<file path="src/rtl/stego_sample_sched.sv">
// Sample scheduler: buffers samples in a circular FIFO, issues one at a time to the embedder
// with FRAME_SIZE message bits. Optional watchdog under `STEGO_SCHED_WATCHDOG_EN`.
module stego_sample_sched #(
    parameter int unsigned BPS        = 16,
    parameter int unsigned FRAME_SIZE = 1,
    parameter int unsigned DEPTH_LOG2 = 4
) (
    input  logic                  in_clk,
    input  logic                  in_rst_n,
    input  logic                  in_sample_valid,
    input  logic [BPS-1:0]        in_sample,
    input  logic                  in_msg_valid,
    input  logic [7:0]            in_msg_byte,
    output logic                  out_msg_ready,
    input  logic                  in_sample_sent,
    output logic                  out_enable,
    output logic [BPS-1:0]        out_frame,
    output logic [FRAME_SIZE-1:0] out_message,
    output logic                  out_embed,
    output logic [DEPTH_LOG2:0]   out_level,
    output logic                  out_overflow,
    output logic [15:0]           out_embed_count
`ifdef STEGO_SCHED_WATCHDOG_EN
    ,
    output logic                  out_timeout
`endif
);

    localparam int unsigned Depth = 1 << DEPTH_LOG2;
    localparam logic [DEPTH_LOG2-1:0] PtrOne = 1;
    localparam logic [DEPTH_LOG2:0]   LvlOne = 1;
    localparam logic [3:0]            FsBits = 4'(FRAME_SIZE);

    typedef enum logic [1:0] {StIdle, StLoad, StIssue, StWait} state_e;

    state_e                  state_q, state_d;
    logic [BPS-1:0]          mem_q [Depth];
    logic [DEPTH_LOG2-1:0]   wr_ptr_q, wr_ptr_d, rd_ptr_q, rd_ptr_d;
    logic [DEPTH_LOG2:0]     level_q, level_d;
    logic                    overflow_q, overflow_d;
    logic [7:0]              msg_q, msg_d;
    logic [3:0]              bits_q, bits_d;
    logic [BPS-1:0]          frame_q, frame_d;
    logic [FRAME_SIZE-1:0]   message_q, message_d;
    logic                    embed_q, embed_d;
    logic                    enable_q, enable_d;
    logic [15:0]             embed_cnt_q, embed_cnt_d;
    logic                    full, wr_en, rd_en, msg_accept;
`ifdef STEGO_SCHED_WATCHDOG_EN
    logic [15:0]             wd_q, wd_d;
    logic                    timeout_q, timeout_d;
`endif

    // Level never exceeds Depth, so the MSB alone flags a full FIFO.
    assign full          = level_q[DEPTH_LOG2];
    assign out_msg_ready = (bits_q == 4'd0);
    assign msg_accept    = in_msg_valid && out_msg_ready;

    always_comb begin
        state_d     = state_q;
        wr_ptr_d    = wr_ptr_q;
        rd_ptr_d    = rd_ptr_q;
        level_d     = level_q;
        overflow_d  = overflow_q;
        msg_d       = msg_q;
        bits_d      = bits_q;
        frame_d     = frame_q;
        message_d   = message_q;
        embed_d     = embed_q;
        enable_d    = 1'b0;
        embed_cnt_d = embed_cnt_q;
        rd_en       = 1'b0;
`ifdef STEGO_SCHED_WATCHDOG_EN
        wd_d        = wd_q;
        timeout_d   = timeout_q;
`endif

        wr_en = in_sample_valid && !full;
        if (in_sample_valid && full) begin
            overflow_d = 1'b1;
        end

        // Acceptance needs an empty counter and consumption a nonzero one, so they never collide.
        if (msg_accept) begin
            msg_d  = in_msg_byte;
            bits_d = 4'd8;
        end

        unique case (state_q)
            StIdle: begin
                if (level_q != '0) begin
                    state_d = StLoad;
                end
            end
            StLoad: begin
                rd_en   = 1'b1;
                frame_d = mem_q[rd_ptr_q];
                if (bits_q != 4'd0) begin
                    message_d = msg_q[7 -: FRAME_SIZE];
                    embed_d   = 1'b1;
                    msg_d     = msg_q << FRAME_SIZE;
                    bits_d    = bits_q - FsBits;
                end else begin
                    message_d = '0;
                    embed_d   = 1'b0;
                end
                enable_d = 1'b1;
                state_d  = StIssue;
            end
            StIssue: begin
                if (embed_q) begin
                    embed_cnt_d = embed_cnt_q + 16'd1;
                end
`ifdef STEGO_SCHED_WATCHDOG_EN
                wd_d = '0;
`endif
                state_d = StWait;
            end
            StWait: begin
                if (in_sample_sent) begin
                    state_d = StIdle;
`ifdef STEGO_SCHED_WATCHDOG_EN
                end else if (wd_q == 16'hFFFF) begin
                    state_d   = StIdle;
                    timeout_d = 1'b1;
                end else begin
                    wd_d = wd_q + 16'd1;
`endif
                end
            end
        endcase

        if (wr_en) begin
            wr_ptr_d = wr_ptr_q + PtrOne;
        end
        if (rd_en) begin
            rd_ptr_d = rd_ptr_q + PtrOne;
        end
        case ({wr_en, rd_en})
            2'b10:   level_d = level_q + LvlOne;
            2'b01:   level_d = level_q - LvlOne;
            default: level_d = level_q;
        endcase
    end

    always_ff @(posedge in_clk) begin
        if (wr_en) begin
            mem_q[wr_ptr_q] <= in_sample;
        end
    end

    always_ff @(posedge in_clk or negedge in_rst_n) begin
        if (!in_rst_n) begin
            state_q     <= StIdle;
            wr_ptr_q    <= '0;
            rd_ptr_q    <= '0;
            level_q     <= '0;
            overflow_q  <= 1'b0;
            msg_q       <= '0;
            bits_q      <= '0;
            frame_q     <= '0;
            message_q   <= '0;
            embed_q     <= 1'b0;
            enable_q    <= 1'b0;
            embed_cnt_q <= '0;
`ifdef STEGO_SCHED_WATCHDOG_EN
            wd_q        <= '0;
            timeout_q   <= 1'b0;
`endif
        end else begin
            state_q     <= state_d;
            wr_ptr_q    <= wr_ptr_d;
            rd_ptr_q    <= rd_ptr_d;
            level_q     <= level_d;
            overflow_q  <= overflow_d;
            msg_q       <= msg_d;
            bits_q      <= bits_d;
            frame_q     <= frame_d;
            message_q   <= message_d;
            embed_q     <= embed_d;
            enable_q    <= enable_d;
            embed_cnt_q <= embed_cnt_d;
`ifdef STEGO_SCHED_WATCHDOG_EN
            wd_q        <= wd_d;
            timeout_q   <= timeout_d;
`endif
        end
    end

    assign out_enable      = enable_q;
    assign out_frame       = frame_q;
    assign out_message     = message_q;
    assign out_embed       = embed_q;
    assign out_level       = level_q;
    assign out_overflow    = overflow_q;
    assign out_embed_count = embed_cnt_q;
`ifdef STEGO_SCHED_WATCHDOG_EN
    assign out_timeout     = timeout_q;
`endif

endmodule

</file>
<file path="config.mk">
export PLATFORM = ihp-sg13g2
export DESIGN_NAME = stego_sample_sched
export DESIGN_NICKNAME = d
export VERILOG_FILES = /design/src/rtl/stego_sample_sched.sv
export SDC_FILE = /design/constraint.sdc
export NUM_CORES = 1
export LEC_CHECK = 0
export BUFFER_PORTS_ARGS = -buffer_cell sg13g2_buf_2
export CAP_MARGIN = 0
export CORE_ASPECT_RATIO = 1.75
export CORE_MARGIN = 22
export CORE_UTILIZATION = 35
export DETAILED_ROUTE_END_ITERATION = 8
export HOLD_SLACK_MARGIN = 0.1
export MAX_ROUTING_LAYER = Metal4
export PLACE_DENSITY_LB_ADDON = 0.25
export SYNTH_ARGS = -nofsm -noshare
export SYNTH_HDL_FRONTEND = slang
export SYNTH_SLANG_ARGS = --single-unit
export TNS_END_PERCENT = 5
</file>
<file path="constraint.sdc">
create_clock -name in_clk -period 2 [get_ports in_clk]
set_input_delay 0.3 -clock in_clk [delete_from_list [all_inputs] [get_ports in_clk]]
set_output_delay 0.3 -clock in_clk [all_outputs]
set_load 0.02 [all_outputs]
</file>
==> metrics.yaml, run 1 <==
clock_network:
  cts_root_buf: "buf_16"
  cts_htree_levels: 3
  cts.sinks: 319
  clk_path_buf_depth: 3
  postCtsHoldBufs: 0
  cts_tree: "built"
  clk_latency_ns: 0.27
  cts_setup_buffers: 0
  cts_buffers: 49
  clk_pin_slew_ns: 0.02
  post_cts_resized: 0
critical_path:
  worstPathArrival_ns: 1.72
  crit_path_max_fanout: 7
  crit_type: "register to register"
  worstSetupEndpointType: "register"
  cp-start-kind: "register"
  ff2ff_setup_slack_ns: 0.43
  timing.rr.start: "out_level[4]$_DFFE_PN0P_"
  r2r-end: "mem_q[12][1]$_DFFE_PP_"
  endpoint: "mem_q[12][1]$_DFFE_PP_"
  startpoint: "out_level[4]$_DFFE_PN0P_"
  reg2reg_depth: 4
  crit_required_ns: 2.15
placed_design:
  dp_cells: 1412
  hpwlAfterDp_um: 39900
  gp_congestion: 0.640
  io_buffers: 70
power_and_ir_drop:
  power_density_nw_per_um2: 778
  ir_drop_uv: 15200
  power_switching_uw: 5360
  cellInternalPower_uw: 19000
  swShare_pct: 22.0
  power_frac_comb_pct: 23.6
  power.leakage_uw: 3.05
  p_clk_share_pct: 22.5
  sequentialPowerShare_pct: 54.0
floorplan:
  core_um2: 76900
  die_h_um: 411
  dieArea_um2: 104000
  boundaryPins: 71
  tapCellCount: 0
  die_w_um: 254
  rows: 97
  start_util_pct: 35.1
layout:
  fin_nets: 1492
  syn_to_final_growth_pct: 15.9
  drive_gt1_share_pct: 11.0
  antenna_cells: 0
  postLayoutCoreUtil_pct: 40.7
  finalNonFillerCells: 1462
route:
  routedWlPerCell_um: 35.7
  viasPerCell: 5.97
  remaining_drc_errors: 0
  drtAntennaViolNets: 0
  drt_wl_total_um: 52200
  drt_first_pass_iters: 4
  vias: 8735
  drtIter0Drc: 368
timing:
  hold_viol: 0
  drv_fanout: 0
  tightest_slew_ns: 0.599
  grt_setup_unrepaired: "false"
  setup_viol: 0
  holdWs_ns: 0.211
  fin_crit_sh_pct: 78.3
  maxSlewViolCount: 0
  slew_headroom_pct: 76.1
  clock-skew-final_ns: 0.00754
  max_freq_mhz: 639
  final.min_clock_period_ns: 1.57
  fin_tns_setup_ns: 0
synth:
  synth_seq_cells: 319
  synth_most_common_cell: "dfrbpq_1"
  synth_cell_types: 38
  synth_top_area_cell: "dfrbpq_1"
  ys_seq_area_share_pct: 57.9
  syn_area_per_cell_um2: 25.3
  synth_ff_type: "dfrbpq_1"
  syn_area_um2: 27000
  ys_warn_count: 1
  synth_top_area_share_pct: 57.9
  yosys-top-cells-area: "dfrbpq_1 (58%), mux2_1 (20%), mux4_1 (6.1%), nor2_1 (2.1%), buf_8 (2.0%)"
  synthTopCellsByCount: "dfrbpq_1 (319), mux2_1 (301), nor2_1 (77), buf_1 (46), mux4_1 (43)"
  syn_inst: 1066
grt:
  busiest_layer: "Metal2"
  grt_pass1_vias: 9712
  grt_max_degree: 9
  use_metal4_pct: 0.0703
  gr-usage-all-layers_pct: 9.24
  grt_use_metal3_pct: 9.40
  antenna_found_initial: 0
  use_metal2_pct: 18.2
  grt-ovfl-total: 0
  grt_pass1_wl_um: 77500
outcome:
  status: "completed"
job:
  maxCapViolations: 0
min_path:
  hold_class: "input pin to async pin"
-- through the flow --
step / worst slack, ns / power, uW / area (um2)
global route: 0.286 / 25400 / 31300
CTS: 0.349 / 24500 / 31300
global placement: 0.274 / 18900 / 29100
floorplan: 0.789 / 17400 / 28900
finish: 0.434 / 24300 / 31300
detailed placement: 0.270 / 19000 / 29100
-- critical path: stages, from the launching register on --
cell      delay (ns)
dfrbpq_1        0.23
nand2b_2        0.20
nor4_1          0.52
buf_1           0.30
mux2_1          0.20
-- cells by family after synthesis --
group,share of synthesized area [%]
flops,57.9
buf+inv,5.64
simple gates,6.05
compound gates,2.23
other cells,0.0269
xor+xnor,1.45
mux,26.7
-- layer usage --
metal   vias up  wire length (um)
Metal3       67             20700
Metal4        0               912
Metal2     4056             30500
Metal1     4612                 -
Metal5        -                 0
-- cells in the final DEF (no fill, tap or decap), types with 6 or more instances in the layout --
master    instances
nor2b_1          12
mux2_1          301
mux2_2            6
a22oi_1          15
buf_1           102
nor3_1           17
buf_2            92
inv_1             8
nor4_1           10
nor2_1           77
xnor2_1          23
tiehi           256
nand2b_1         20
mux4_1           43
dfrbpq_1        319
o21ai_1          22
buf_16           49
nand2_1          18
nand3_1          10
a21oi_1          25
-- layout make-up --
| cell class | count | area, um2 |
|---|---|---|
| clock buffer | 49 | 2220 |
| clock inverter | 1 | 5.44 |
| fill | 4502 | 45600 |
| inverter | 8 | 45.4 |
| multi-input combinational | 629 | 9850 |
| sequential | 319 | 15600 |
| tie | 256 | 1860 |
| timing repair buffer | 200 | 1690 |
-- registers in the layout, summed over array words and instances (netlist names), 2 cells and up --
name             cells
mem_q              256
out_frame           16
state_q              2
msg_q                8
out_embed_count     16
rd_ptr_q             4
bits_q               4
out_level            5
wr_ptr_q             4
-- how the worst min path moves through the flow --
stage                                    start                               to  slack, ns  cells after the start
2_1_floorplan               msg_q[0]$_DFF_PN0_               msg_q[0]$_DFF_PN0_       0.27                      2
3_3_place_gp          out_overflow$_DFFE_PN0P_         out_overflow$_DFFE_PN0P_       0.27                      1
3_5_place_dp   out_embed_count[15]$_DFFE_PN0P_  out_embed_count[15]$_DFFE_PN0P_       0.27                      1
4_1_cts                               in_rst_n         out_level[1]$_DFFE_PN0P_       0.17                      1
5_1_grt                         in_msg_byte[0]               msg_q[0]$_DFF_PN0_       0.16                      3
6_report                              in_rst_n         out_level[1]$_DFFE_PN0P_       0.21                      1
-- power groups by stage --
stage	clock network (uW)	registers (uW)	logic, uW
final	5470	13100	5740
after global routing	5770	13400	6270
after CTS	5540	13200	5850
after detailed placement	0	13200	5800
after global placement	0	13200	5750
after floorplan	0	12900	4510
(Power assumes the default switching activity.)
==> run 2, diff against run 1 <==
clock period = 1.6 ns   (was 2 ns; I/O delays follow)
==> metrics.yaml, run 2 (synthesis results as in run 1) <==
power_and_ir_drop:
  power_switching_uw: 6680
  p_clk_share_pct: 22.4
  power.leakage_uw: 3.04
  sequentialPowerShare_pct: 53.8
  power_frac_comb_pct: 23.8
  power_density_nw_per_um2: 965
  swShare_pct: 21.9
  cellInternalPower_uw: 23800
  ir_drop_uv: 27200
route:
  drtIter0Drc: 437
  viasPerCell: 5.95
  routedWlPerCell_um: 34.8
  drtAntennaViolNets: 0
  vias: 8845
  wl_metal2_um: 30000
  dr_wl_metal4_um: 999
  drt_wl_total_um: 51700
  remaining_drc_errors: 0
  top_layer: "Metal4"
  drt_first_pass_iters: 4
  route.metal3.wl_um: 20700
floorplan:
  dieArea_um2: 104000
  rows: 97
  core_um2: 76900
  die_h_um: 411
  die_w_um: 254
  tapCellCount: 0
  boundaryPins: 71
  start_util_pct: 35.1
timing:
  drv_fanout: 0
  grt_setup_unrepaired: "false"
  clock-skew-final_ns: 0.00491
  holdWs_ns: 0.154
  fin_tns_setup_ns: 0
  tightest_slew_ns: 0.309
  maxSlewViolCount: 0
  fin_crit_sh_pct: 88.2
  hold_viol: 0
  final.min_clock_period_ns: 1.41
  slew_headroom_pct: 87.7
  setup_viol: 0
  setup_ws_ns: 0.190
  max_freq_mhz: 709
critical_path:
  worstPathArrival_ns: 1.56
  crit_type: "register to register"
  reg2reg_depth: 5
  r2r-end: "mem_q[0][15]$_DFFE_PP_"
  cp-start-kind: "register"
  crit_required_ns: 1.75
  crit_path_max_fanout: 7
  timing.rr.start: "out_level[4]$_DFFE_PN0P_"
  worstSetupEndpointType: "register"
  ff2ff_setup_slack_ns: 0.19
placed_design:
  place_ws_ns: 0.107
  hpwlAfterDp_um: 39700
  gp_congestion: 0.643
  io_buffers: 70
layout:
  final_cell_mix: "dfrbpq_1 (319), mux2_1 (301), tiehi (256)"
  largest-register: "mem_q"
  drive_gt1_share_pct: 11.9
  multiInputGateArea_um2: 9850
  register_area_um2: 15600
  syn_to_final_growth_pct: 17.0
  mostFrequentLayoutCell: "dfrbpq_1"
  largest_reg_flops: 256
  fillers: 4514
  fin_nets: 1515
grt:
  grt_pass1_vias: 9770
  gr-usage-all-layers_pct: 9.17
  grt-ovfl-total: 0
  grt_pass1_wl_um: 77500
  antenna_found_initial: 1
  grt_max_degree: 9
clock_network:
  cts_htree_levels: 3
  cts_setup_buffers: 0
  cts_root_buf: "buf_16"
  clk_path_buf_depth: 3
  clk_latency_ns: 0.28
  cts_buffers: 49
  clk_pin_slew_ns: 0.02
  post_cts_resized: 0
  postCtsHoldBufs: 0
  cts_tree: "built"
  cts.sinks: 319
min_path:
  holdPathEnd: "msg_q[0]$_DFF_PN0_"
  hold_start: "in_msg_byte[0]"
  hold_class: "input pin to register"
  hold_depth: 3
outcome:
  status: "completed"
job:
  maxCapViolations: 0
## run 2: cell count changes in the layout (fill, tap and decap cells not counted)
| cell | change |
|---|---|
| buf_2 | +6 |
| antennanp | +1 |
| buf_8 | +5 |
| buf_4 | +4 |
| buf_1 | +8 |
## run 2: critical path, cell delays in order (launching register included)
cell and delay, ns:
dfrbpq_1 0.23, nand2b_2 0.20, nor4_1 0.26, buf_2 0.21, buf_2 0.19, mux2_1 0.19
## run 2: final cells by class
| cell class | count | area share (%) |
|---|---|---|
| Timing Repair Buffer | 223 | 6.26 |
| Tie cell | 256 | 5.88 |
| Sequential cell | 319 | 49.5 |
| Multi-Input combinational cell | 629 | 31.2 |
| Inverter | 8 | 0.144 |
| Antenna cell | 1 | 0.0172 |
| Clock buffer | 49 | 7.04 |
| Clock inverter | 1 | 0.0172 |
## run 2: metal layers
layer | vias up | GRT usage, %
Metal1 | 4675 | -
Metal4 | 0 | 0.170
Metal3 | 107 | 9.42
Metal2 | 4063 | 17.8
Metal5 | - | -
## run 2: worst max path at each step
stage | end | cells past startpoint | startpoint
final | mem_q[0][15]$_DFFE_PP_ | 5 | out_level[4]$_DFFE_PN0P_
after global routing | mem_q[8][7]$_DFFE_PP_ | 4 | out_level[4]$_DFFE_PN0P_
after CTS | mem_q[8][7]$_DFFE_PP_ | 4 | out_level[4]$_DFFE_PN0P_
after detailed placement | mem_q[10][11]$_DFFE_PP_ | 6 | in_sample_valid
after global placement | mem_q[10][1]$_DFFE_PP_ | 6 | in_sample_valid
after floorplan | mem_q[7][10]$_DFFE_PP_ | 8 | in_sample_valid
## run 2: metrics by stage
| step | instances | total power, uW | cell area, um2 | utilization, % |
|---|---|---|---|---|
| 2_1_floorplan | 1321 | 21800 | 28900 | - |
| 3_3_place_gp | 1435 | 23700 | 29400 | 38.2 |
| 3_5_place_dp | 1435 | 23800 | 29400 | 38.2 |
| 4_1_cts | 1485 | 30700 | 31600 | 41.1 |
| 5_1_grt | 1486 | 31800 | 31600 | 41.1 |
| 6_report | 1486 | 30500 | 31600 | 41.1 |
## run 2: power by group through the flow
stage	Combinational, uW	Sequential (uW)	Clock [uW]
after global placement	7250	16500	0
after global routing	7890	16700	7200
after CTS	7360	16400	6920
after floorplan	5630	16100	0
final	7260	16400	6840
after detailed placement	7310	16500	0
==> run 3, diff against run 2 <==
ABC_AREA = 1   (was unset)
==> metrics.yaml, run 3 <==
outcome:
  status: "completed"
synth:
  synth_top_area_share_pct: 59.4
  ys_warn_count: 1
  syn_area_per_cell_um2: 16.6
  synth_cell_types: 28
  syn_inst: 1586
  synth_ff_type: "dfrbpq_1"
  yosys-top-cells-area: "dfrbpq_1 (59%), o21ai_1 (10%), nand2_1 (9.3%), nand3_1 (4.9%), nand2b_1 (3.6%)"
  synth_most_common_cell: "nand2_1"
  synthTopCellsByCount: "nand2_1 (336), dfrbpq_1 (319), o21ai_1 (289), nand3_1 (143), buf_1 (123)"
  syn_area_um2: 26300
  synth_top_area_cell: "dfrbpq_1"
  ys_seq_area_share_pct: 59.4
  synth_seq_cells: 319
critical_path:
  crit_required_ns: 1.76
  path_cells: "nand2_1, inv_1, buf_2, buf_2, buf_1, nand2_1, nand3_1, nand3_1, a21oi_1, a21o_1"
  crit_path_max_fanout: 7
  worstPathArrival_ns: 1.62
  slowest_stage: "dfrbpq_1"
  slowest_delay_ns: 0.24
  crit_family: "buffers and inverters"
  cp-start-kind: "register"
  crit_type: "register to register"
  worstSetupEndpointType: "register"
  critPathBufInv: 4
timing:
  max_freq_mhz: 683
  fin_crit_sh_pct: 91.5
  grt_setup_unrepaired: "true"
  drv_fanout: 0
  holdWs_ns: 0.165
  final.min_clock_period_ns: 1.46
  clock-skew-final_ns: 0.00925
  slew_headroom_pct: 88.6
  setup_viol: 0
  setup_ws_ns: 0.136
  maxSlewViolCount: 0
  hold_viol: 0
  tightest_slew_ns: 0.285
  fin_tns_setup_ns: 0
floorplan:
  tapCellCount: 0
  die_h_um: 407
  start_util_pct: 35.4
  dieArea_um2: 102000
  boundaryPins: 71
  die_w_um: 251
  core_um2: 74300
  rows: 95
clock_network:
  cts_buffers: 49
  cts_htree_levels: 3
  clk_latency_ns: 0.28
  cts_tree: "built"
  clk_pin_slew_ns: 0.02
  cts.sinks: 319
  cts_root_buf: "buf_16"
  clk_path_buf_depth: 3
placed_design:
  dp_cells: 2024
  io_buffers: 70
  gp_congestion: 0.595
  place_ws_ns: 0.00315
  hpwlAfterDp_um: 46800
layout:
  fin_nets: 2108
  largest_reg_flops: 256
  syn_to_final_growth_pct: 22.3
  largest-register: "mem_q"
  final_cell_mix: "nand2_1 (335), dfrbpq_1 (319), o21ai_1 (289)"
  postLayoutCoreUtil_pct: 43.3
  finalNonFillerCells: 2078
  antenna_cells: 0
  mostFrequentLayoutCell: "nand2_1"
  drive_gt1_share_pct: 9.91
grt:
  grt_pass1_wl_um: 90700
  antenna_found_initial: 0
  grt_max_degree: 9
  grt-ovfl-total: 0
  gr-usage-all-layers_pct: 10.9
  grt_pass1_vias: 12300
route:
  vias: 12300
  viasPerCell: 5.94
  drtAntennaViolNets: 0
  drtIter0Drc: 736
  routedWlPerCell_um: 29.2
  drt_first_pass_iters: 4
  drt_wl_total_um: 60600
  remaining_drc_errors: 0
job:
  maxCapViolations: 0
power_and_ir_drop:
  power_density_nw_per_um2: 978
  power.leakage_uw: 2.79
  ir_drop_uv: 17400
min_path:
  hold_class: "input pin to register"
## run 3: cell count changes after synthesis, sizes merged, moves of 10 or more
cell    previous run  this run
nand2             20       338
mux2             307         1
o21ai             22       289
nand3             10       143
nand2b            21       103
inv                8        56
mux4              43         0
a21oi             25        67
nor2              77        53
buf              109       125
a221oi             0        13
a21o               1        13
nor4              11         1
## run 3: final timing paths
kind	startpoint	endpoint	slack, ns	cells past startpoint
worst max register to register	rd_ptr_q[0]$_DFFE_PN0P_	out_frame[13]$_DFFE_PN0P_	0.14	10
max in group asynchronous	in_rst_n	out_frame[12]$_DFFE_PN0P_	0.82	3
worst min register to register	out_overflow$_DFFE_PN0P_	out_overflow$_DFFE_PN0P_	0.28	1
min in group asynchronous	in_rst_n	out_frame[5]$_DFFE_PN0P_	0.25	1
worst min-delay path	in_sample_valid	out_overflow$_DFFE_PN0P_	0.16	2
worst max-delay path	rd_ptr_q[0]$_DFFE_PN0P_	out_frame[13]$_DFFE_PN0P_	0.14	10
## run 3: final cells by class
class                      instances  area (um2)
clock buffer                      49        2220
tie                              256        1860
inverter                          56         310
timing repair buffer             312        2700
multi-input combinational       1085        9460
fill                            4575       42100
sequential                       319       15600
clock inverter                     1        5.44
## run 3: report_power, final
part	switching, uW	internal (uW)	total (uW)
Sequential	1330	15500	16800
Combinational	4690	3120	7820
Clock	2390	4460	6850
Total	8410	23100	31500
## run 3: cell families (layout without fill, tap and decap cells)
group,after synthesis,count (layout),synth area share (%)
compound gates,401,401,14.4
simple gates,664,664,20.4
mux,1,1,0.0690
other cells,1,256,0.0276
xor+xnor,19,19,1.05
buf+inv,181,418,4.66
flops,319,319,59.4
## run 3: routing by layer
| metal | routed length (um) | part of all wire (%) | GRT usage, % | up-vias |
|---|---|---|---|---|
| Metal5 | 0 | 0 | - | - |
| Metal4 | 2320 | 3.8 | 0.271 | 0 |
| Metal3 | 24000 | 40 | 11.1 | 323 |
| Metal2 | 34300 | 57 | 21.2 | 5701 |
| Metal1 | - | - | - | 6309 |
## run 3: worst register-to-register path, delay by kind of cell (launching register included)
kind | cells | stage delay (ns)
AND/OR/NAND/NOR | 4 | 0.36
buffers and inverters | 4 | 0.53
AO/OA/AOI/OAI | 2 | 0.23
flip-flops | 1 | 0.24
## run 3: metrics by stage
step	power, uW	instance area, um2
final	31500	32200
after global routing	33000	32200
after CTS	31500	32100
after detailed placement	24600	29900
after global placement	24500	29900
after floorplan	21300	28200
## run 3: repair_timing
item / CTS / global route
setup buffers: 0 / 2
setup endpoints to repair: 1 / 141
pin swaps: 0 / 1
gates resized for setup: 1 / 5
hold buffers: 2 / 0
hold endpoints to repair: 1 / 0
